Note: the PDK is modified. The flow below ran on ASAP7 with modified .lib files, in which the cells' delays, pin capacitances and power were randomly rescaled. The results are therefore not those of the original ASAP7. The other PDK files (.lef, .gds, wire RC) are unchanged.

--- src/rtl/pu_ram_arbiter.sv ---
// ---------------------------------------------------------------------------
// pu_ram_arbiter
//
// Shares the single-port PPU RAM between the video scanout fetcher (read-only,
// latency-critical) and the PPU core (read/write). Video has fixed priority;
// a starvation counter guarantees the PPU eventually wins, and a lock mode
// lets the PPU keep the RAM for a short burst of consecutive grants.
//
// Ports:
//   clk, reset        system clock, synchronous active-low reset
//   vid_req/vid_addr  video read request (held until granted) and address
//   vid_gnt           video owns the RAM this cycle
//   vid_rvalid/rdata  video read data, one cycle after a granted read
//   ppu_req/addr/wdata/we/lock
//                     PPU request (held until granted), 1 = write, lock
//                     asks to keep the grant on following cycles
//   ppu_gnt           PPU owns the RAM this cycle
//   ppu_rvalid/rdata  PPU read data, one cycle after a granted read
//   ram_addr/din/we   RAM drive, ram_dout RAM read data (valid next cycle)
//   dbg_state         current arbiter state (0 = ARB, 1 = LOCK)
//
// Handshake: a requester raises req with its address/data and holds them
// unchanged until it sees gnt = 1 in the same cycle; the access happens in
// that cycle. A granted read returns rvalid = 1 with rdata exactly one cycle
// later; rdata is meaningless whenever rvalid = 0. Writes return nothing.
// ---------------------------------------------------------------------------
module pu_ram_arbiter #(
  parameter int ADDR_W       = 16,
  parameter int DATA_W       = 16,
  parameter int STARVE_LIMIT = 8,
  parameter int MAX_LOCK     = 4
) (
  input  logic              clk,
  input  logic              reset,
  input  logic              vid_req,
  input  logic [ADDR_W-1:0] vid_addr,
  output logic              vid_gnt,
  output logic              vid_rvalid,
  output logic [DATA_W-1:0] vid_rdata,
  input  logic              ppu_req,
  input  logic [ADDR_W-1:0] ppu_addr,
  input  logic [DATA_W-1:0] ppu_wdata,
  input  logic              ppu_we,
  input  logic              ppu_lock,
  output logic              ppu_gnt,
  output logic              ppu_rvalid,
  output logic [DATA_W-1:0] ppu_rdata,
  output logic [ADDR_W-1:0] ram_addr,
  output logic [DATA_W-1:0] ram_din,
  output logic              ram_we,
  input  logic [DATA_W-1:0] ram_dout,
  output logic              dbg_state
);

  localparam int SC_W = $clog2(STARVE_LIMIT + 1);
  localparam int LC_W = $clog2(MAX_LOCK + 1);

  typedef enum logic {
    ST_ARB  = 1'b0,
    ST_LOCK = 1'b1
  } state_t;

  state_t            r_state;
  state_t            w_state_nxt;
  logic [SC_W-1:0]   r_starve_cnt;
  logic [LC_W-1:0]   r_lock_cnt;
  logic [LC_W-1:0]   w_lock_nxt;
  logic              r_vid_rvalid;
  logic              r_ppu_rvalid;
  logic              w_vid_gnt;
  logic              w_ppu_gnt;
  logic              w_starved;
  logic              w_lock_hold;

  // PPU has waited long enough: it beats a pending video request once.
  assign w_starved   = ppu_req && (r_starve_cnt == SC_W'(STARVE_LIMIT));

  // Locked burst continues only while the PPU keeps asking and the burst
  // has not yet reached its maximum length.
  assign w_lock_hold = (r_state == ST_LOCK) && ppu_req && ppu_lock &&
                       (r_lock_cnt < LC_W'(MAX_LOCK));

  always_comb begin
    w_vid_gnt   = 1'b0;
    w_ppu_gnt   = 1'b0;
    w_state_nxt = ST_ARB;
    w_lock_nxt  = '0;
    // No grants at all while reset is asserted.
    if (reset) begin
      if (w_lock_hold) begin
        w_ppu_gnt   = 1'b1;
        w_state_nxt = ST_LOCK;
        w_lock_nxt  = r_lock_cnt + LC_W'(1);
      end else begin
        if (w_starved) begin
          w_ppu_gnt = 1'b1;
        end else if (vid_req) begin
          w_vid_gnt = 1'b1;
        end else if (ppu_req) begin
          w_ppu_gnt = 1'b1;
        end
        // A lock can only be opened from ARB; the cycle that ends a lock
        // (forced or voluntary) always falls back to ARB first.
        if ((r_state == ST_ARB) && w_ppu_gnt && ppu_lock) begin
          w_state_nxt = ST_LOCK;
          w_lock_nxt  = LC_W'(1);
        end
      end
    end
  end

  always_ff @(posedge clk) begin
    if (!reset) begin
      r_state      <= ST_ARB;
      r_lock_cnt   <= '0;
      r_starve_cnt <= '0;
      r_vid_rvalid <= 1'b0;
      r_ppu_rvalid <= 1'b0;
    end else begin
      r_state    <= w_state_nxt;
      r_lock_cnt <= w_lock_nxt;
      if (w_ppu_gnt) begin
        r_starve_cnt <= '0;
      end else if (ppu_req && (r_starve_cnt != SC_W'(STARVE_LIMIT))) begin
        r_starve_cnt <= r_starve_cnt + SC_W'(1);
      end
      r_vid_rvalid <= w_vid_gnt;
      r_ppu_rvalid <= w_ppu_gnt && !ppu_we;
    end
  end

  assign vid_gnt    = w_vid_gnt;
  assign ppu_gnt    = w_ppu_gnt;
  assign vid_rvalid = r_vid_rvalid;
  assign ppu_rvalid = r_ppu_rvalid;
  assign vid_rdata  = ram_dout;
  assign ppu_rdata  = ram_dout;

  assign ram_addr = w_vid_gnt ? vid_addr : (w_ppu_gnt ? ppu_addr : '0);
  assign ram_din  = w_ppu_gnt ? ppu_wdata : '0;
  assign ram_we   = w_ppu_gnt && ppu_we;

  assign dbg_state = r_state;

endmodule

--- config.mk ---
export PLATFORM = asap7
export DESIGN_NAME = pu_ram_arbiter
export DESIGN_NICKNAME = d
export VERILOG_FILES = /design/src/rtl/pu_ram_arbiter.sv
export SDC_FILE = /design/constraint.sdc
export NUM_CORES = 1
export LEC_CHECK = 0
export ABC_AREA = 1
export BUFFER_PORTS_ARGS = -buffer_cell BUFx4_ASAP7_75t_R
export CAP_MARGIN = 10
export CORE_ASPECT_RATIO = 1.75
export CORE_MARGIN = 1
export CORE_UTILIZATION = 29
export CORNER = TC
export CTS_BUF_LIST = BUFx4_ASAP7_75t_R BUFx8_ASAP7_75t_R BUFx16f_ASAP7_75t_R
export DETAILED_ROUTE_END_ITERATION = 10
export PLACE_DENSITY = 0.67
export SLEW_MARGIN = 15
export SYNTH_ARGS = -nofsm -noshare
export SYNTH_HDL_FRONTEND = slang
export SYNTH_SLANG_ARGS = --single-unit
export TC_NLDM_LIB_FILES = /design/modified/asap7sc7p5t_AO_RVT_TT_nldm_211120.lib /design/modified/asap7sc7p5t_INVBUF_RVT_TT_nldm_220122.lib /design/modified/asap7sc7p5t_OA_RVT_TT_nldm_211120.lib /design/modified/asap7sc7p5t_SIMPLE_RVT_TT_nldm_211120.lib /design/modified/asap7sc7p5t_SEQ_RVT_TT_nldm_220123.lib
--- constraint.sdc ---
# times in ps, capacitances in fF
create_clock -name clk -period 200 [get_ports clk]
set_clock_uncertainty 5 [all_clocks]
set_input_delay 10 -clock clk [delete_from_list [all_inputs] [get_ports clk]]
set_output_delay 10 -clock clk [all_outputs]
set_load 1 [all_outputs]
--- asap7_excerpts/config.mk ---
# Some lines of asap7/config.mk
# A value set with ?= is a default, which the design's own settings replace.
export DONT_USE_CELLS          = *x1p*_ASAP7* *xp*_ASAP7*
export DONT_USE_CELLS          += SDF* ICG*
export IO_PLACER_H             ?= M4
export IO_PLACER_V             ?= M5
export MIN_ROUTING_LAYER       ?= M2
export MIN_CLK_ROUTING_LAYER   ?= M4
export MAX_ROUTING_LAYER       ?= M7
--- asap7_excerpts/tech.lef ---
# Some lines of asap7/lef/asap7_tech_1x_201209.lef
LAYER M1
  TYPE ROUTING ;
  DIRECTION VERTICAL ;
  PITCH 0.036 ;
  WIDTH 0.018 ;
END M1
LAYER M2
  TYPE ROUTING ;
  DIRECTION HORIZONTAL ;
  WIDTH 0.018 ;
  PITCH 0.045 0.036 ;
END M2
LAYER M3
  TYPE ROUTING ;
  DIRECTION VERTICAL ;
  PITCH 0.036 ;
  WIDTH 0.018 ;
END M3
LAYER M4
  TYPE ROUTING ;
  DIRECTION HORIZONTAL ;
  PITCH 0.048 ;
  WIDTH 0.024 ;
END M4
LAYER M5
  TYPE ROUTING ;
  DIRECTION VERTICAL ;
  PITCH 0.048 ;
  WIDTH 0.024 ;
END M5
LAYER M6
  TYPE ROUTING ;
  DIRECTION HORIZONTAL ;
  PITCH 0.064 ;
  WIDTH 0.032 ;
END M6
LAYER M7
  TYPE ROUTING ;
  DIRECTION VERTICAL ;
  PITCH 0.064 ;
  WIDTH 0.032 ;
  TYPE ROUTING ;
  DIRECTION VERTICAL ;
END M7
# Some lines of asap7/lef/asap7sc7p5t_28_R_1x_220121a.lef
SITE asap7sc7p5t
  CLASS CORE ;
  SIZE 0.054 BY 0.270 ;
END asap7sc7p5t
--- asap7_excerpts/setRC.tcl ---
# Some lines of asap7/setRC.tcl
# kohm/um and fF/um, for estimates until the routed wires are extracted.
set_layer_rc -layer M2 -resistance 4.62311E-02 -capacitance 1.84542E-01
set_layer_rc -layer M3 -resistance 3.63251E-02 -capacitance 1.53955E-01
set_layer_rc -layer M4 -resistance 2.03083E-02 -capacitance 1.89434E-01
set_layer_rc -layer M5 -resistance 1.93005E-02 -capacitance 1.71593E-01
set_layer_rc -layer M6 -resistance 1.18619E-02 -capacitance 1.76146E-01
set_layer_rc -layer M7 -resistance 1.25311E-02 -capacitance 1.47030E-01
set_wire_rc -signal -resistance 3.23151E-02 -capacitance 1.73323E-01
set_wire_rc -clock -resistance 5.13971E-02 -capacitance 1.44549E-01
--- asap7_excerpts/modified/cells.lib ---
/* modified .lib: these are not the original PDK's values */
/* An excerpt, not the whole library; the values are the modified ones that the flow read. It holds,
   for a selection of cell families, the type with the most instances after synthesis of the first
   run. Some cells of the worst setup path after layout of the first run are included. Some of that
   path's arcs have their delay table, with only the index points near the path's slews and loads.
   The other tables are samples, cut to their first index points. All files have the units and
   conditions of the first. Other cells, attributes and tables are omitted. */
/* /design/modified/asap7sc7p5t_AO_RVT_TT_nldm_211120.lib (modified) */
library (asap7sc7p5t_AO_RVT_TT_nldm_211120) {
  delay_model : table_lookup;
  capacitive_load_unit (1,ff);
  leakage_power_unit : "1pW";
  time_unit : "1ps";
  voltage_unit : "1V";
  input_threshold_pct_fall : 50;
  input_threshold_pct_rise : 50;
  nom_voltage : 0.7;
  output_threshold_pct_fall : 50;
  output_threshold_pct_rise : 50;
  slew_lower_threshold_pct_fall : 10;
  slew_lower_threshold_pct_rise : 10;
  slew_upper_threshold_pct_fall : 90;
  slew_upper_threshold_pct_rise : 90;
  lu_table_template (delay_template_7x7_x1) {
    variable_1 : input_net_transition;
    variable_2 : total_output_net_capacitance;
  }
  cell (AOI21x1_ASAP7_75t_R) {
    area : 0.11664;
    leakage_power () {
      value : 180.282;
    }
    pin (Y) {
      direction : output;
      function : "(!A1 * !B) + (!A2 * !B)";
      max_capacitance : 23.04;
      timing () {
        related_pin : "A1";
        timing_sense : negative_unate;
        timing_type : combinational;
        cell_rise (delay_template_7x7_x1) {
          index_1 ("5, 10, 20");
          index_2 ("5.76, 11.52");
          values ( \
            "23.4085, 41.0231", \
            "24.4917, 42.1384", \
            "26.5716, 44.2791" \
          );
        }
      }
    }
    pin (A1) {
      direction : input;
      capacitance : 1.01239;
      rise_capacitance : 0.999935;
      fall_capacitance : 1.01239;
    }
    pin (A2) {
      direction : input;
      capacitance : 0.876593;
      rise_capacitance : 0.876593;
      fall_capacitance : 0.875843;
    }
    pin (B) {
      direction : input;
      capacitance : 1.03228;
      rise_capacitance : 1.03228;
      fall_capacitance : 1.03048;
    }
  }
}
/* /design/modified/asap7sc7p5t_INVBUF_RVT_TT_nldm_220122.lib (modified) */
library (asap7sc7p5t_INVBUF_RVT_TT_nldm_211120) {
  lu_table_template (delay_template_7x7_x1) {
    variable_1 : input_net_transition;
    variable_2 : total_output_net_capacitance;
  }
  power_lut_template (power_template_7x7_x1) {
    variable_1 : input_transition_time;
    variable_2 : total_output_net_capacitance;
  }
  cell (BUFx2_ASAP7_75t_R) {
    area : 0.0729;
    leakage_power () {
      value : 197.818;
    }
    pin (Y) {
      direction : output;
      function : "A";
      max_capacitance : 92.16;
      internal_power () {
        related_pin : "A";
        rise_power (power_template_7x7_x1) {
          index_1 ("5, 10, 20");
          index_2 ("1.44, 2.88");
          values ( \
            "0.116441, 0.12201", \
            "0.113999, 0.119105", \
            "0.108916, 0.112175" \
          );
        }
      }
    }
    pin (A) {
      direction : input;
      capacitance : 0.544965;
      rise_capacitance : 0.544965;
      fall_capacitance : 0.544915;
    }
  }
  cell (BUFx6f_ASAP7_75t_R) {
    area : 0.1458;
    pin (Y) {
      direction : output;
      function : "A";
      max_capacitance : 184.32;
      timing () {
        related_pin : "A";
        timing_sense : positive_unate;
        timing_type : combinational;
        cell_rise (delay_template_7x7_x1) {
          index_1 ("20, 40, 80");
          index_2 ("5.76, 11.52, 23.04");
          values ( \
            "19.919, 23.7358, 30.8813", \
            "24.4716, 28.3304, 35.5117", \
            "30.6937, 34.6196, 41.8101" \
          );
        }
      }
    }
    pin (A) {
      direction : input;
      capacitance : 1.22693;
      rise_capacitance : 1.22572;
      fall_capacitance : 1.22693;
    }
  }
  cell (INVx1_ASAP7_75t_R) {
    area : 0.04374;
    leakage_power () {
      value : 72.6455;
    }
    pin (Y) {
      direction : output;
      function : "!A";
      max_capacitance : 46.08;
    }
    pin (A) {
      direction : input;
      capacitance : 0.626127;
      rise_capacitance : 0.626127;
      fall_capacitance : 0.625843;
    }
  }
  cell (INVx4_ASAP7_75t_R) {
    area : 0.08748;
    pin (Y) {
      direction : output;
      function : "!A";
      max_capacitance : 184.32;
      timing () {
        related_pin : "A";
        timing_sense : negative_unate;
        timing_type : combinational;
        cell_rise (delay_template_7x7_x1) {
          index_1 ("40, 80");
          index_2 ("2.88, 5.76");
          values ( \
            "17.0591, 23.0354", \
            "22.9515, 31.1423" \
          );
        }
      }
    }
    pin (A) {
      direction : input;
      capacitance : 2.35981;
      rise_capacitance : 2.35946;
      fall_capacitance : 2.35981;
    }
  }
}
/* /design/modified/asap7sc7p5t_SIMPLE_RVT_TT_nldm_211120.lib (modified) */
library (asap7sc7p5t_SIMPLE_RVT_TT_nldm_211120) {
  lu_table_template (delay_template_7x7_x1) {
    variable_1 : input_net_transition;
    variable_2 : total_output_net_capacitance;
  }
  power_lut_template (power_template_7x7_x1) {
    variable_1 : input_transition_time;
    variable_2 : total_output_net_capacitance;
  }
  cell (AND2x2_ASAP7_75t_R) {
    area : 0.08748;
    leakage_power () {
      value : 268.117;
    }
    pin (Y) {
      direction : output;
      function : "(A * B)";
      max_capacitance : 92.16;
      internal_power () {
        related_pin : "B";
        rise_power (power_template_7x7_x1) {
          index_1 ("5, 10, 20");
          index_2 ("1.44, 2.88, 5.76");
          values ( \
            "0.0910504, 0.0951725, 0.0993933", \
            "0.0892918, 0.0933686, 0.0976862", \
            "0.086124, 0.08849, 0.0922553" \
          );
        }
      }
    }
    pin (A) {
      direction : input;
      capacitance : 0.589658;
      rise_capacitance : 0.589658;
      fall_capacitance : 0.573526;
    }
    pin (B) {
      direction : input;
      capacitance : 0.642113;
      rise_capacitance : 0.64175;
      fall_capacitance : 0.642113;
    }
  }
  cell (AND2x4_ASAP7_75t_R) {
    area : 0.1458;
    pin (Y) {
      direction : output;
      function : "(A * B)";
      max_capacitance : 184.32;
      timing () {
        related_pin : "B";
        timing_sense : positive_unate;
        timing_type : combinational;
        cell_rise (delay_template_7x7_x1) {
          index_1 ("10, 20");
          index_2 ("2.88, 5.76");
          values ( \
            "14.5288, 17.1066", \
            "16.8315, 19.4027" \
          );
        }
      }
    }
    pin (A) {
      direction : input;
      capacitance : 1.24784;
      rise_capacitance : 1.24784;
      fall_capacitance : 1.22017;
    }
    pin (B) {
      direction : input;
      capacitance : 1.20343;
      rise_capacitance : 1.20225;
      fall_capacitance : 1.20343;
    }
  }
  cell (NAND2x1_ASAP7_75t_R) {
    area : 0.08748;
    leakage_power () {
      value : 145.064;
    }
    pin (Y) {
      direction : output;
      function : "(!A) + (!B)";
      max_capacitance : 46.08;
    }
    pin (A) {
      direction : input;
      capacitance : 1.0595;
      rise_capacitance : 1.0595;
      fall_capacitance : 1.02075;
    }
    pin (B) {
      direction : input;
      capacitance : 1.05965;
      rise_capacitance : 1.05806;
      fall_capacitance : 1.05965;
    }
  }
  cell (NAND2x2_ASAP7_75t_R) {
    area : 0.1458;
    pin (Y) {
      direction : output;
      function : "(!A) + (!B)";
      max_capacitance : 92.16;
      timing () {
        related_pin : "B";
        timing_sense : negative_unate;
        timing_type : combinational;
        cell_fall (delay_template_7x7_x1) {
          index_1 ("10, 20");
          index_2 ("1.44, 2.88");
          values ( \
            "7.28653, 9.2129", \
            "9.1227, 11.6816" \
          );
        }
      }
    }
    pin (A) {
      direction : input;
      capacitance : 2.05659;
      rise_capacitance : 2.05659;
      fall_capacitance : 1.97687;
    }
    pin (B) {
      direction : input;
      capacitance : 2.18229;
      rise_capacitance : 2.18081;
      fall_capacitance : 2.18229;
    }
  }
  cell (NOR2x1_ASAP7_75t_R) {
    area : 0.08748;
    leakage_power () {
      value : 170.691;
    }
    pin (Y) {
      direction : output;
      function : "(!A * !B)";
      max_capacitance : 46.08;
      timing () {
        related_pin : "A";
        timing_sense : negative_unate;
        timing_type : combinational;
        cell_rise (delay_template_7x7_x1) {
          index_1 ("5, 10");
          index_2 ("0.72, 1.44");
          values ( \
            "7.97669, 10.388", \
            "9.26898, 11.6994" \
          );
        }
      }
    }
    pin (A) {
      direction : input;
      capacitance : 1.14155;
      rise_capacitance : 1.09867;
      fall_capacitance : 1.14155;
    }
    pin (B) {
      direction : input;
      capacitance : 1.15959;
      rise_capacitance : 1.15959;
      fall_capacitance : 1.15677;
    }
  }
  cell (OR2x2_ASAP7_75t_R) {
    area : 0.08748;
    leakage_power () {
      value : 198.246;
    }
    pin (Y) {
      direction : output;
      function : "(A) + (B)";
      max_capacitance : 92.16;
      timing () {
        related_pin : "A";
        timing_sense : positive_unate;
        timing_type : combinational;
        cell_rise (delay_template_7x7_x1) {
          index_1 ("5, 10, 20");
          index_2 ("1.44, 2.88, 5.76");
          values ( \
            "20.5591, 24.3079, 31.0141", \
            "22.5194, 26.2859, 32.9952", \
            "26.2612, 29.9791, 36.6855" \
          );
        }
      }
    }
    pin (A) {
      direction : input;
      capacitance : 0.435777;
      rise_capacitance : 0.426094;
      fall_capacitance : 0.435777;
    }
    pin (B) {
      direction : input;
      capacitance : 0.447857;
      rise_capacitance : 0.447857;
      fall_capacitance : 0.446821;
    }
  }
  cell (XOR2x2_ASAP7_75t_R) {
    area : 0.16038;
    leakage_power () {
      value : 564.736;
    }
    pin (Y) {
      direction : output;
      function : "(A * !B) + (!A * B)";
      max_capacitance : 92.16;
      timing () {
        related_pin : "A";
        timing_sense : positive_unate;
        timing_type : combinational;
        when : "!B";
        cell_rise (delay_template_7x7_x1) {
          index_1 ("5, 10");
          index_2 ("1.44, 2.88");
          values ( \
            "20.3816, 23.8383", \
            "21.449, 24.9032" \
          );
        }
      }
    }
    pin (A) {
      direction : input;
      capacitance : 1.02213;
      rise_capacitance : 0.931453;
      fall_capacitance : 1.02213;
    }
    pin (B) {
      direction : input;
      capacitance : 1.07895;
      rise_capacitance : 1.07895;
      fall_capacitance : 1.07041;
    }
  }
}
/* /design/modified/asap7sc7p5t_SEQ_RVT_TT_nldm_220123.lib (modified) */
library (asap7sc7p5t_SEQ_RVT_TT_nldm_220123) {
  lu_table_template (delay_template_7x7) {
    variable_1 : input_net_transition;
    variable_2 : total_output_net_capacitance;
  }
  power_lut_template (passive_power_template_7x1) {
    variable_1 : input_transition_time;
  }
  cell (DFFHQNx1_ASAP7_75t_R) {
    area : 0.2916;
    leakage_power () {
      value : 369.877;
    }
    pin (QN) {
      direction : output;
      function : "IQN";
      max_capacitance : 46.08;
      timing () {
        related_pin : "CLK";
        timing_sense : non_unate;
        timing_type : rising_edge;
        cell_fall (delay_template_7x7) {
          index_1 ("10, 20");
          index_2 ("2.88, 5.76");
          values ( \
            "70.3924, 84.8074", \
            "74.187, 88.6056" \
          );
        }
      }
    }
    pin (CLK) {
      direction : input;
      capacitance : 0.446252;
      rise_capacitance : 0.445999;
      fall_capacitance : 0.446252;
      internal_power () {
        when : "(!D * !QN)";
        fall_power (passive_power_template_7x1) {
          index_1 ("5, 10");
          values ( \
            "0.350041, 0.347947" \
          );
        }
      }
    }
    pin (D) {
      direction : input;
      capacitance : 0.525293;
      rise_capacitance : 0.525293;
      fall_capacitance : 0.522364;
    }
    ff (IQN,IQNN) {
      clocked_on : "CLK";
      next_state : "!D";
    }
  }
}
Results with the modified .lib:
* The excerpt's cells in the synthesized netlist of the first run
Instances and area:
- BUFx2 | number 32, total area 2.333 um^2
- AND2x2 | number 27, total area 2.362 um^2
- NAND2x1 | number 24, total area 2.100 um^2
- INVx1 | number 13, total area 0.569 um^2
- NAND2x2 | number 12, total area 1.750 um^2
- DFFHQNx1 | number 10, total area 2.916 um^2
- BUFx6f | number 5, total area 0.729 um^2
- AOI21x1 | number 5, total area 0.583 um^2
- XOR2x2 | number 2, total area 0.321 um^2
- AND2x4 | number 2, total area 0.292 um^2
- NOR2x1 | number 2, total area 0.175 um^2
- INVx4 | number 1, total area 0.087 um^2
- OR2x2 | number 1, total area 0.087 um^2
- types not in the excerpt (10) | number 30, total area 4.651 um^2
- total | number 166, total area 18.954 um^2

* Cell delays on the worst setup path of the routed design of the first run
With extracted wires. A load is pins plus wire; the timer also models wire resistance, so a delay can differ from the table's value at that load.
Launch: path kind reg2out, launch clock arrival 41.3 ps
Arc by arc:
- DFFHQNx1 | timing arc CLK to QN, edge in and out rise to fall, input wire delay 0.0 ps, input slew 12.2 ps, load 3.05 fF, cell delay 72.1 ps
- INVx4 | timing arc A to Y, edge in and out fall to rise, input wire delay 0.1 ps, input slew 42.2 ps, load 1.96 fF, cell delay 15.4 ps
- AND2x4 | timing arc B to Y, edge in and out rise to rise, input wire delay 0.1 ps, input slew 16.8 ps, load 4.11 fF, cell delay 16.9 ps
- NAND2x2 | timing arc B to Y, edge in and out rise to fall, input wire delay 0.6 ps, input slew 11.1 ps, load 1.13 fF, cell delay 7.0 ps
- AOI21x1 | timing arc A1 to Y, edge in and out fall to rise, input wire delay 0.1 ps, input slew 7.2 ps, load 6.69 fF, cell delay 26.3 ps
- BUFx6f | timing arc A to Y, edge in and out rise to rise, input wire delay 0.7 ps, input slew 52.2 ps, load 13.24 fF, cell delay 30.6 ps
- AND2x2 | timing arc B to Y, edge in and out rise to rise, input wire delay 1.6 ps, input slew 23.8 ps, load 0.77 fF, cell delay 16.8 ps
- BUFx4 | timing arc A to Y, edge in and out rise to rise, input wire delay 0.1 ps, input slew 6.5 ps, load 1.21 fF, cell delay 19.8 ps
At the end point: arrival 249.8 ps, data required time 185.0 ps, setup slack -64.8 ps

Results with the modified .lib:
==> flow_metrics.py, run 1 <==
metrics = {
    "run_status": {
        "status": "complete, but fails checks",
        "violations": "negative setup slack",
    },
    "min_path": {
        "hold_path_startpoint": "ppu_we",
        "cell_count_of_the_worst_hold_path": 4,
        "hold_path.class": "input port to register",
    },
    "route": {
        "viasPerCell": 4.88,
        "wl_m3_um": 216,
        "drtAntennaViolNets": 0,
        "initialDrtViolationCount": 13,
        "wl_m2_um": 138,
        "wl_m4_um": 39,
        "drc_errors": 0,
        "vias": 1560,
        "detail_route.wl_per_cell_um": 1.39,
        "drt_wl_total_um": 444,
        "drtPass1Iterations": 2,
    },
    "placement": {
        "buffer_ports.inserted": 91,
        "gp_routability_congestion": 0.497,
        "post-dp-hpwl_um": 381,
        "dpl.cell_count": 309,
    },
    "global_routing": {
        "global_route.overflow_total": 0,
        "grt_start_max_net_pins": 12,
        "grt_first_pass_wirelength_um": 723,
        "global_router_s_overall_resource_usage_pct": 5.44,
        "grt_pass1_vias": 1638,
    },
    "clock_tree": {
        "clock_tree.buffer_depth": 2,
        "cts_buffers": 3,
        "tritoncts": "done",
        "clk_pin_slew_ps": 12,
        "htreeDepth": 1,
        "clk-insertion-delay-late_ps": 41,
        "root_buffer": "BUFx4_ASAP7_75t_R",
        "clock_sinks": 10,
    },
    "power": {
        "power.switching_w": 0.0000612,
        "power.switching_fraction_pct": 37.7,
        "max-vdd-ir-drop_uv": 1540,
        "seq_power_share_pct": 24.0,
        "tot_pwr_w": 0.000162,
        "power.density_cell_area_nw_per_um2": 5110,
        "pwr-share-comb_pct": 54.2,
        "cellLeakagePower_nw": 57.4,
        "cellInternalPower_w": 0.000101,
        "clockPowerShare_pct": 21.8,
    },
    "synthesis": {
        "yosys_register_bits": 10,
        "synthesized_instance_count": 166,
        "netlist-cell-type-count": 23,
        "yosysWarningCount": 1,
        "synth_fp_nets": 236,
        "proportion_of_synthesized_chip_area_in_sequential_cells_pct": 15.4,
        "synth_area_per_cell_um2": 0.114,
        "post_synth_instance_area_um2": 19.0,
        "main_area_contributors_after_synthesis": "DFFHQNx1_ASAP7_75t_R, NAND3x1_ASAP7_75t_R, AND2x2_ASAP7_75t_R",
        "yosys.area.top_type_share_pct": 15.4,
        "synth_area_leader_cell": "DFFHQNx1_ASAP7_75t_R",
    },
    "final_layout": {
        "finish.cell_count_without_fillers": 320,
        "num-nets-final": 314,
        "final_util_pct": 49.9,
        "area_growth_pct": 67.6,
        "drive_gt1_share_pct": 75.2,
        "filler_cells": 317,
        "number_of_antenna_diodes": 0,
    },
    "setup_path": {
        "timing.critical_path.slowest_stage_cell": "DFFHQNx1_ASAP7_75t_R",
        "largest_stage_delay_on_the_critical_path_ps": 72,
        "r2r_start": "r_starve_cnt[2]$_SDFFE_PP0P_",
        "worstPathMaxFanout": 8,
        "critPathKind": "register to primary output",
        "worst_setup_path_startpoint": "dbg_state$_SDFF_PN0_",
        "endpoint_kind": "primary output",
        "cell_chain_of_the_critical_path": "INVx4 -> AND2x4 -> NAND2x2 -> AOI21x1 -> BUFx6f -> AND2x2 -> BUFx4",
        "timing.reg2reg.worst_path_depth": 8,
        "critical_path_arrival_ps": 250,
        "cp.required_ps": 185,
        "setup.worst_path.start_class": "register",
    },
    "timing": {
        "max_freq_mhz": 3780,
        "setup-violations-final": 40,
        "maxSlewHeadroom_pct": 83.7,
        "timing.final.crit_share_pct": 132,
        "fin_crit_ps": 265,
        "rsz0062_at_grt": "true",
        "final_critical_path_setup_slack_ps": -64.8,
        "hold-worst-slack_ps": 0.666,
        "report.final.hold_viol_count": 0,
        "tightestPinTransition_ps": 52.2,
        "timing_max_transition_violations_final": 0,
    },
    "floorplan": {
        "die_x_um": 8.11,
        "die_area_um2": 103,
        "core-area_um2": 63.7,
        "floorplan.initialDensity_pct": 29.8,
        "row_count": 39,
        "top_level_ports": 140,
        "die_y_um": 12.7,
    },
    "job": {
        "max-cap-violations": 0,
    },
}
-- metrics by stage --
step                TNS, ps  worst slack [ps]  cell area, um^2
finish                -2222             -64.8             31.8
global route          -2550             -73.3             31.8
CTS                   -2333             -69.6             31.4
detailed placement     -677             -23.8             28.2
global placement       -547             -20.1             28.2
floorplan             -48.0             -4.33             19.0
-- worst max-delay path: cells and delay by family (launching register included) --
family | cells | cell delay (ps)
DFF | 1 | 72
buffers and inverters | 3 | 66
and+or+nand+nor | 3 | 41
AOI/OAI and AO/OA | 1 | 26
-- cell usage after synthesis --
library cell,count
NAND3x2_ASAP7_75t_R,1
AOI22x1_ASAP7_75t_R,1
INVx4_ASAP7_75t_R,1
AND3x1_ASAP7_75t_R,3
NOR2x1_ASAP7_75t_R,2
INVx1_ASAP7_75t_R,13
BUFx2_ASAP7_75t_R,32
OR3x1_ASAP7_75t_R,1
NOR2x2_ASAP7_75t_R,1
NAND2x1_ASAP7_75t_R,24
OR2x2_ASAP7_75t_R,1
BUFx6f_ASAP7_75t_R,5
XOR2x2_ASAP7_75t_R,2
AND2x4_ASAP7_75t_R,2
AND2x2_ASAP7_75t_R,27
NAND3x1_ASAP7_75t_R,16
DFFHQNx1_ASAP7_75t_R,10
BUFx12f_ASAP7_75t_R,3
INVx3_ASAP7_75t_R,1
AO21x1_ASAP7_75t_R,2
NAND2x2_ASAP7_75t_R,12
AND4x2_ASAP7_75t_R,1
AOI21x1_ASAP7_75t_R,5
-- power by group through the flow --
stage          Clock [W]  Sequential [W]  Combinational [W]
2_1_floorplan          0       0.0000400          0.0000461
3_3_place_gp           0       0.0000399          0.0000749
3_5_place_dp           0       0.0000400          0.0000752
4_1_cts        0.0000364       0.0000390          0.0000867
5_1_grt        0.0000380       0.0000391          0.0000922
6_report       0.0000354       0.0000390          0.0000880
-- cells by family after synthesis --
family	Yosys count	synth area share, %
AO/OA/AOI/OAI	8	4.77
XOR/XNOR	2	1.69
buffers and inverters	55	24.2
flip-flops	10	15.4
AND/OR/NAND/NOR	91	54.0
-- final timing paths --
path         slack [ps]                            to
min                 0.7         ppu_rvalid$_SDFF_PN0_
max reg2reg         -27  r_starve_cnt[1]$_SDFFE_PP0P_
min reg2reg          63      r_lock_cnt[1]$_SDFF_PN0_
max                 -65                    ram_din[9]
-- routing by layer --
| metal | global-route usage [%] | share of wire, % |
|---|---|---|
| M7 | 0 | 0 |
| M6 | 0.187 | 0 |
| M5 | 3.63 | 11 |
| M4 | 2.28 | 8.8 |
| M3 | 11.3 | 49 |
| M2 | 9.45 | 31 |
-- sequential cells by signal, indices dropped and copies added (netlist names) --
register,flops
dbg_state,1
r_starve_cnt,4
vid_rvalid,1
ppu_rvalid,1
r_lock_cnt,3
-- repair_timing --
action                                 4_1_cts  5_1_grt
setup endpoints to repair                   40       41
endpoints found under the hold margin        2        0
gates cloned                                 3        0
setup buffers                                3        0
pin swaps                                   24       14
hold buffers                                 2        0
gates resized for setup                     66       11
-- cells in the final DEF (no fill, tap or decap) --
cell type / synthesis / routed
AOI21x1_ASAP7_75t_R: 5 / 5
INVx4_ASAP7_75t_R: 1 / 1
NOR2x1_ASAP7_75t_R: 2 / 1
BUFx4_ASAP7_75t_R: 0 / 71
BUFx2_ASAP7_75t_R: 32 / 2
DFFHQNx1_ASAP7_75t_R: 10 / 10
AOI22x1_ASAP7_75t_R: 1 / 1
AND3x1_ASAP7_75t_R: 3 / 3
AND4x2_ASAP7_75t_R: 1 / 1
BUFx4f_ASAP7_75t_R: 0 / 5
BUFx6f_ASAP7_75t_R: 5 / 29
INVx1_ASAP7_75t_R: 13 / 13
NAND2x1_ASAP7_75t_R: 24 / 8
OR3x1_ASAP7_75t_R: 1 / 1
NAND3x2_ASAP7_75t_R: 1 / 1
BUFx3_ASAP7_75t_R: 0 / 9
AND2x4_ASAP7_75t_R: 2 / 9
NAND3x1_ASAP7_75t_R: 16 / 16
AO21x1_ASAP7_75t_R: 2 / 2
NAND2x2_ASAP7_75t_R: 12 / 28
XOR2x2_ASAP7_75t_R: 2 / 2
OR2x2_ASAP7_75t_R: 1 / 1
AND2x2_ASAP7_75t_R: 27 / 20
INVx3_ASAP7_75t_R: 1 / 1
NOR2x2_ASAP7_75t_R: 1 / 2
-- layout make-up --
cell class | instances | area [um^2] | area share, %
well taps | 78 | 2.27 | 7.16
multi-input cells | 101 | 12.9 | 40.5
repair buffers | 113 | 12.7 | 39.9
inverters | 15 | 0.729 | 2.29
flip-flops and latches | 10 | 2.92 | 9.18
clock buffers | 3 | 0.306 | 0.964
(Power assumes the default switching activity.)
==> inputs of run 2 (changes only) <==
- PLACE_DENSITY: 0.67 -> default
- clock period: 200 -> 340 ps (I/O delays scaled with it)
Results with the modified .lib:
==> run 2 against run 1 <==
Effect of this change: the flow now finishes without violations; cell count decreased by 5.6%; hold slack improved by 0.98 ps; register-to-register slack gained 140 ps; clock-buffer cell count increased by 1; sequential cell count did not move; global-route usage decreased by 0.18 points; total power is 42% lower; largest cell class unchanged; largest power group unchanged.
==> flow_metrics.py, run 2 (synthesized netlist as in run 1, its figures left out) <==
metrics = {
    "run_status": {
        "status": "complete, no violations",
    },
    "placement": {
        "post-dp-hpwl_um": 384,
        "pre_cts_slack_ps": 83.6,
        "dpl.cell_count": 297,
        "gp_routability_congestion": 0.516,
        "buffer_ports.inserted": 91,
    },
    "final_layout": {
        "drive_gt1_share_pct": 65.6,
        "max_flop_register": "r_starve_cnt",
        "area_growth_pct": 45.2,
        "num-nets-final": 295,
        "finish.cell_count_without_fillers": 302,
        "filler_cells": 330,
        "largest_register_ff_count": 4,
        "sequential_cell_area_um2": 2.92,
        "largestRegisters": "r_starve_cnt: 4 flops, r_lock_cnt: 3 flops",
        "layout_common_cells": "BUFx4_ASAP7_75t_R, AND2x2_ASAP7_75t_R, NAND2x1_ASAP7_75t_R",
        "number_of_antenna_diodes": 0,
        "final_util_pct": 43.2,
        "multi_input_comb_area_um2": 11.5,
        "layout.cells.most_common": "BUFx4_ASAP7_75t_R",
    },
    "floorplan": {
        "die_y_um": 12.7,
        "top_level_ports": 140,
        "row_count": 39,
        "core-area_um2": 63.7,
        "floorplan.initialDensity_pct": 29.8,
        "die_x_um": 8.11,
        "die_area_um2": 103,
    },
    "clock_tree": {
        "htreeDepth": 1,
        "clk_pin_slew_ps": 14,
        "resize_count_post_cts": 0,
        "clock_sinks": 10,
        "clk-insertion-delay-late_ps": 42,
        "cts_buffers": 3,
        "root_buffer": "BUFx4_ASAP7_75t_R",
        "tritoncts": "done",
        "clock_tree.buffer_depth": 2,
    },
    "timing": {
        "tightestPinTransition_ps": 126,
        "finalSetupTns_ps": 0,
        "rsz0062_at_grt": "false",
        "setup-violations-final": 0,
        "maxSlewHeadroom_pct": 60.7,
        "final_critical_path_setup_slack_ps": 34.2,
        "max_freq_mhz": 3270,
        "timing_max_transition_violations_final": 0,
        "timing.final.crit_share_pct": 89.9,
        "fin_crit_ps": 306,
        "report.final.hold_viol_count": 0,
    },
    "power": {
        "power.switching_fraction_pct": 35.4,
        "clockPowerShare_pct": 31.3,
        "power.density_cell_area_nw_per_um2": 3440,
        "cellInternalPower_w": 0.0000611,
        "seq_power_share_pct": 24.3,
        "power.switching_w": 0.0000335,
        "cellLeakagePower_nw": 43.9,
        "pwr-share-comb_pct": 44.4,
        "tot_pwr_w": 0.0000946,
        "max-vdd-ir-drop_uv": 868,
    },
    "global_routing": {
        "global_router_s_overall_resource_usage_pct": 5.27,
        "grt_pass1_vias": 1514,
        "global_route.overflow_total": 0,
        "grt_first_pass_wirelength_um": 695,
        "grt_start_max_net_pins": 35,
    },
    "setup_path": {
        "worstPathMaxFanout": 34,
        "cell_chain_of_the_critical_path": "INVx3 -> NOR2x2 -> AOI21x1 -> AOI21x1 -> BUFx6f -> NAND2x1 -> NAND2x2 -> BUFx4",
        "r2r_start": "r_starve_cnt[2]$_SDFFE_PP0P_",
        "cp.required_ps": 318,
        "critical_path_arrival_ps": 284,
        "timing.critical_path.slowest_stage_cell": "DFFHQNx1_ASAP7_75t_R",
        "critPathKind": "register to primary output",
        "largest_stage_delay_on_the_critical_path_ps": 72,
        "endpoint_kind": "primary output",
        "crit_path_frequent_cell": "AOI21x1_ASAP7_75t_R",
        "worst_setup_path_startpoint": "r_starve_cnt[2]$_SDFFE_PP0P_",
        "setup.worst_path.start_class": "register",
    },
    "route": {
        "viasPerCell": 4.81,
        "drtPass1Iterations": 2,
        "drc_errors": 0,
        "drtAntennaViolNets": 0,
        "detail_route.wl_per_cell_um": 1.43,
        "initialDrtViolationCount": 20,
        "drt_wl_total_um": 432,
        "vias": 1452,
    },
    "min_path": {
        "hold_path.class": "input port to register",
        "hold_path_startpoint": "ppu_lock",
    },
    "job": {
        "max-cap-violations": 0,
    },
}
[run 2: cell types whose count changed in the layout (fill, tap and decap cells not counted), moves of 5 or more]
| cell | before | now |
|---|---|---|
| NAND2x2_ASAP7_75t_R | 28 | 12 |
| BUFx4f_ASAP7_75t_R | 5 | 0 |
| NAND2x1_ASAP7_75t_R | 8 | 24 |
| BUFx3_ASAP7_75t_R | 9 | 0 |
| AND2x4_ASAP7_75t_R | 9 | 2 |
| AND2x2_ASAP7_75t_R | 20 | 27 |
| BUFx6f_ASAP7_75t_R | 29 | 2 |
| BUFx4_ASAP7_75t_R | 71 | 94 |
[run 2: what timing repair did]
action                    in CTS  in global routing
setup buffers                  0                  0
hold endpoints to repair       1                  0
hold buffers                   1                  0
[run 2: power groups by stage]
stage	clock network [W]	registers [W]	logic (W)
4_1_cts	0.0000300	0.0000230	0.0000427
3_3_place_gp	0	0.0000236	0.0000424
5_1_grt	0.0000314	0.0000230	0.0000444
6_report	0.0000296	0.0000230	0.0000420
3_5_place_dp	0	0.0000236	0.0000424
2_1_floorplan	0	0.0000235	0.0000271
[run 2: path summary, 6_finish.rpt]
kind                              endpoint  slack (ps)  cells after the start
setup / recovery               ram_addr[7]          34                      8
hold / removal    r_lock_cnt[1]$_SDFF_PN0_           2                      3
setup reg to reg     ppu_rvalid$_SDFF_PN0_         116                      6
hold reg to reg   r_lock_cnt[1]$_SDFF_PN0_          62                      2
[run 2: critical path: cells and delay by family (launching register included)]
family          cells  cell delay, ps
buf+inv             3              72
flops               1              72
compound gates      2              30
simple gates        3              52
[run 2: routing by layer]
metal	routed length (um)	up-vias	part of all wire (%)	GRT usage, %
M1	-	589	-	-
M2	132	650	31	9.47
M3	204	114	47	10.3
M4	35	90	8.1	2.00
M5	57	9	13	4.07
M6	1	0	0.23	0.249
M7	0	-	0	0
[run 2: cell type report]
type / count / share of cell area, %
sequential: 10 / 10.6
multi-input combinational: 101 / 41.7
tap: 78 / 8.27
timing repair buffer: 94 / 35.1
clock buffer: 4 / 1.75
inverter: 15 / 2.65
[run 2: stage by stage]
stage          hold slack [ps]  instance area, um^2
3_5_place_dp              29.0                 27.0
2_1_floorplan             17.4                 19.0
3_3_place_gp              29.0                 27.0
5_1_grt                   1.82                 27.5
6_report                  1.65                 27.5
4_1_cts                   1.52                 27.5
==> inputs of run 3 (changes only) <==
- CORE_UTILIZATION: 29 -> 30
- PLACE_DENSITY: default -> 0.66
Results with the modified .lib:
==> run 3 against run 2 <==
Effect of this change: register-to-register slack got worse by 20 ps; cell area shrank 0.53%; clock power decreased by 27%; combinational power about the same; sequential share of layout area is 0.056 points higher; global-route usage about the same; cell count shrank 0.66%; via count fell by 0.28%; hold slack improved by 2.2 ps; fmax is 1.7% lower; die area shrank 2.7%; largest power group unchanged.
==> flow_metrics.py, run 3 (synthesized netlist as in run 1, its figures left out) <==
metrics = {
    "timing": {
        "report.final.hold_viol_count": 0,
        "timing_max_transition_violations_final": 0,
        "max_freq_mhz": 3210,
        "fin_crit_ps": 311,
        "final_critical_path_setup_slack_ps": 28.8,
        "finalSetupTns_ps": 0,
        "rsz0062_at_grt": "false",
        "maxSlewHeadroom_pct": 62.8,
        "tightestPinTransition_ps": 119,
        "timing.final.crit_share_pct": 91.5,
        "setup-violations-final": 0,
    },
    "final_layout": {
        "num-nets-final": 296,
        "layout.cells.most_common": "BUFx4_ASAP7_75t_R",
        "drive_gt1_share_pct": 65.6,
        "layout_common_cells": "BUFx4_ASAP7_75t_R, AND2x2_ASAP7_75t_R, NAND2x1_ASAP7_75t_R",
        "layout.cell_area.non_filler_um2": 27.4,
        "max_flop_register": "r_starve_cnt",
        "largest_register_ff_count": 4,
        "area_growth_pct": 44.4,
        "final_util_pct": 44.9,
        "number_of_antenna_diodes": 0,
        "largestRegisters": "r_starve_cnt: 4 flops, r_lock_cnt: 3 flops",
        "finish.cell_count_without_fillers": 300,
    },
    "setup_path": {
        "critical_path_arrival_ps": 289,
        "setup.worst_path.start_class": "register",
        "critPathKind": "register to primary output",
        "endpoint_kind": "primary output",
        "worstPathMaxFanout": 18,
        "cp.required_ps": 318,
    },
    "clock_tree": {
        "clk_pin_slew_ps": 13,
        "root_buffer": "BUFx4_ASAP7_75t_R",
        "tritoncts": "done",
        "clock_sinks": 10,
        "cts_buffers": 3,
        "htreeDepth": 1,
        "resize_count_post_cts": 0,
        "clk-insertion-delay-late_ps": 42,
        "clock_tree.buffer_depth": 2,
    },
    "power": {
        "seq_power_share_pct": 26.6,
        "clockPowerShare_pct": 24.9,
        "cellLeakagePower_nw": 43.8,
        "max-vdd-ir-drop_uv": 727,
        "pwr-share-comb_pct": 48.6,
        "cellInternalPower_w": 0.0000547,
        "power.switching_w": 0.0000319,
        "power.switching_fraction_pct": 36.8,
        "power.density_cell_area_nw_per_um2": 3170,
    },
    "min_path": {
        "hold_path.class": "input port to register",
    },
    "route": {
        "detail_route.wl_per_cell_um": 1.40,
        "viasPerCell": 4.83,
        "drt_wl_total_um": 420,
        "initialDrtViolationCount": 12,
        "drc_errors": 0,
        "drtAntennaViolNets": 0,
        "drtPass1Iterations": 2,
        "vias": 1448,
    },
    "global_routing": {
        "grt_start_max_net_pins": 19,
        "grt_pass1_vias": 1401,
        "global_router_s_overall_resource_usage_pct": 5.22,
        "global_route.overflow_total": 0,
        "grt_first_pass_wirelength_um": 662,
    },
    "floorplan": {
        "top_level_ports": 140,
        "core-area_um2": 60.9,
        "die_y_um": 12.5,
        "row_count": 38,
        "die_x_um": 8.01,
        "die_area_um2": 100,
        "floorplan.initialDensity_pct": 31.1,
    },
    "placement": {
        "post-dp-hpwl_um": 373,
        "buffer_ports.inserted": 91,
        "gp_routability_congestion": 0.505,
        "post_dp_cell_area_um2": 27.0,
        "pre_cts_slack_ps": 75.4,
        "dpl.cell_count": 296,
    },
    "run_status": {
        "status": "complete, no violations",
    },
    "job": {
        "max-cap-violations": 0,
    },
}
run 3: cell types whose count changed in the layout (fill, tap and decap cells not counted):
cell | before | now
BUFx3_ASAP7_75t_R | 0 | 1
BUFx8_ASAP7_75t_R | 1 | 0
run 3: stage by stage:
step	hold WS, ps	power [W]
floorplan	17.4	0.0000506
finish	3.88	0.0000866
detailed placement	29.0	0.0000660
CTS	3.41	0.0000878
global route	3.81	0.0000907
global placement	29.0	0.0000659
run 3: final timing paths:
check	startpoint	end	slack (ps)	cells after the start
worst max-delay path	r_starve_cnt[2]$_SDFFE_PP0P_	ram_addr[8]	29	8
worst min-delay path	ppu_lock	r_lock_cnt[1]$_SDFF_PN0_	4	3
worst max register to register	r_starve_cnt[2]$_SDFFE_PP0P_	r_starve_cnt[0]$_SDFFE_PP0P_	96	7
worst min register to register	r_lock_cnt[1]$_SDFF_PN0_	r_lock_cnt[1]$_SDFF_PN0_	61	2
run 3: final cells by class:
| type | instances | area [um^2] |
|---|---|---|
| clock buffers | 3 | 0.306 |
| fillers | 325 | 33.6 |
| inverters | 15 | 0.729 |
| multi-input cells | 101 | 11.5 |
| flip-flops and latches | 10 | 2.92 |
| well taps | 76 | 2.22 |
| repair buffers | 95 | 9.74 |
run 3: repair_timing:
item,CTS,global route
hold buffers,1,0
hold endpoints to repair,1,0
setup buffers,0,0
run 3: power groups by stage:
stage | Clock, W | Sequential (W) | Combinational [W]
after floorplan | 0 | 0.0000235 | 0.0000271
after global placement | 0 | 0.0000236 | 0.0000423
after detailed placement | 0 | 0.0000236 | 0.0000424
after CTS | 0.0000221 | 0.0000230 | 0.0000427
after global routing | 0.0000234 | 0.0000231 | 0.0000443
final | 0.0000215 | 0.0000230 | 0.0000421
run 3: worst max-delay path, cell delays in order (launching register included):
cell and delay (ps):
DFFHQNx1_ASAP7_75t_R 73, INVx3_ASAP7_75t_R 17, NOR2x2_ASAP7_75t_R 16, AOI21x1_ASAP7_75t_R 12
AOI21x1_ASAP7_75t_R 39, BUFx6f_ASAP7_75t_R 37, NAND2x1_ASAP7_75t_R 15, NAND2x2_ASAP7_75t_R 12
BUFx4_ASAP7_75t_R 22
run 3: routing by layer:
layer	vias up	track usage (%)	routed length, um	part of all wire, %
M1	590	-	-	-
M2	646	9.93	136	32
M3	116	9.29	179	43
M4	90	2.14	42	10
M5	6	4.67	61	15
M6	0	0.126	0	0
M7	-	0	0	0
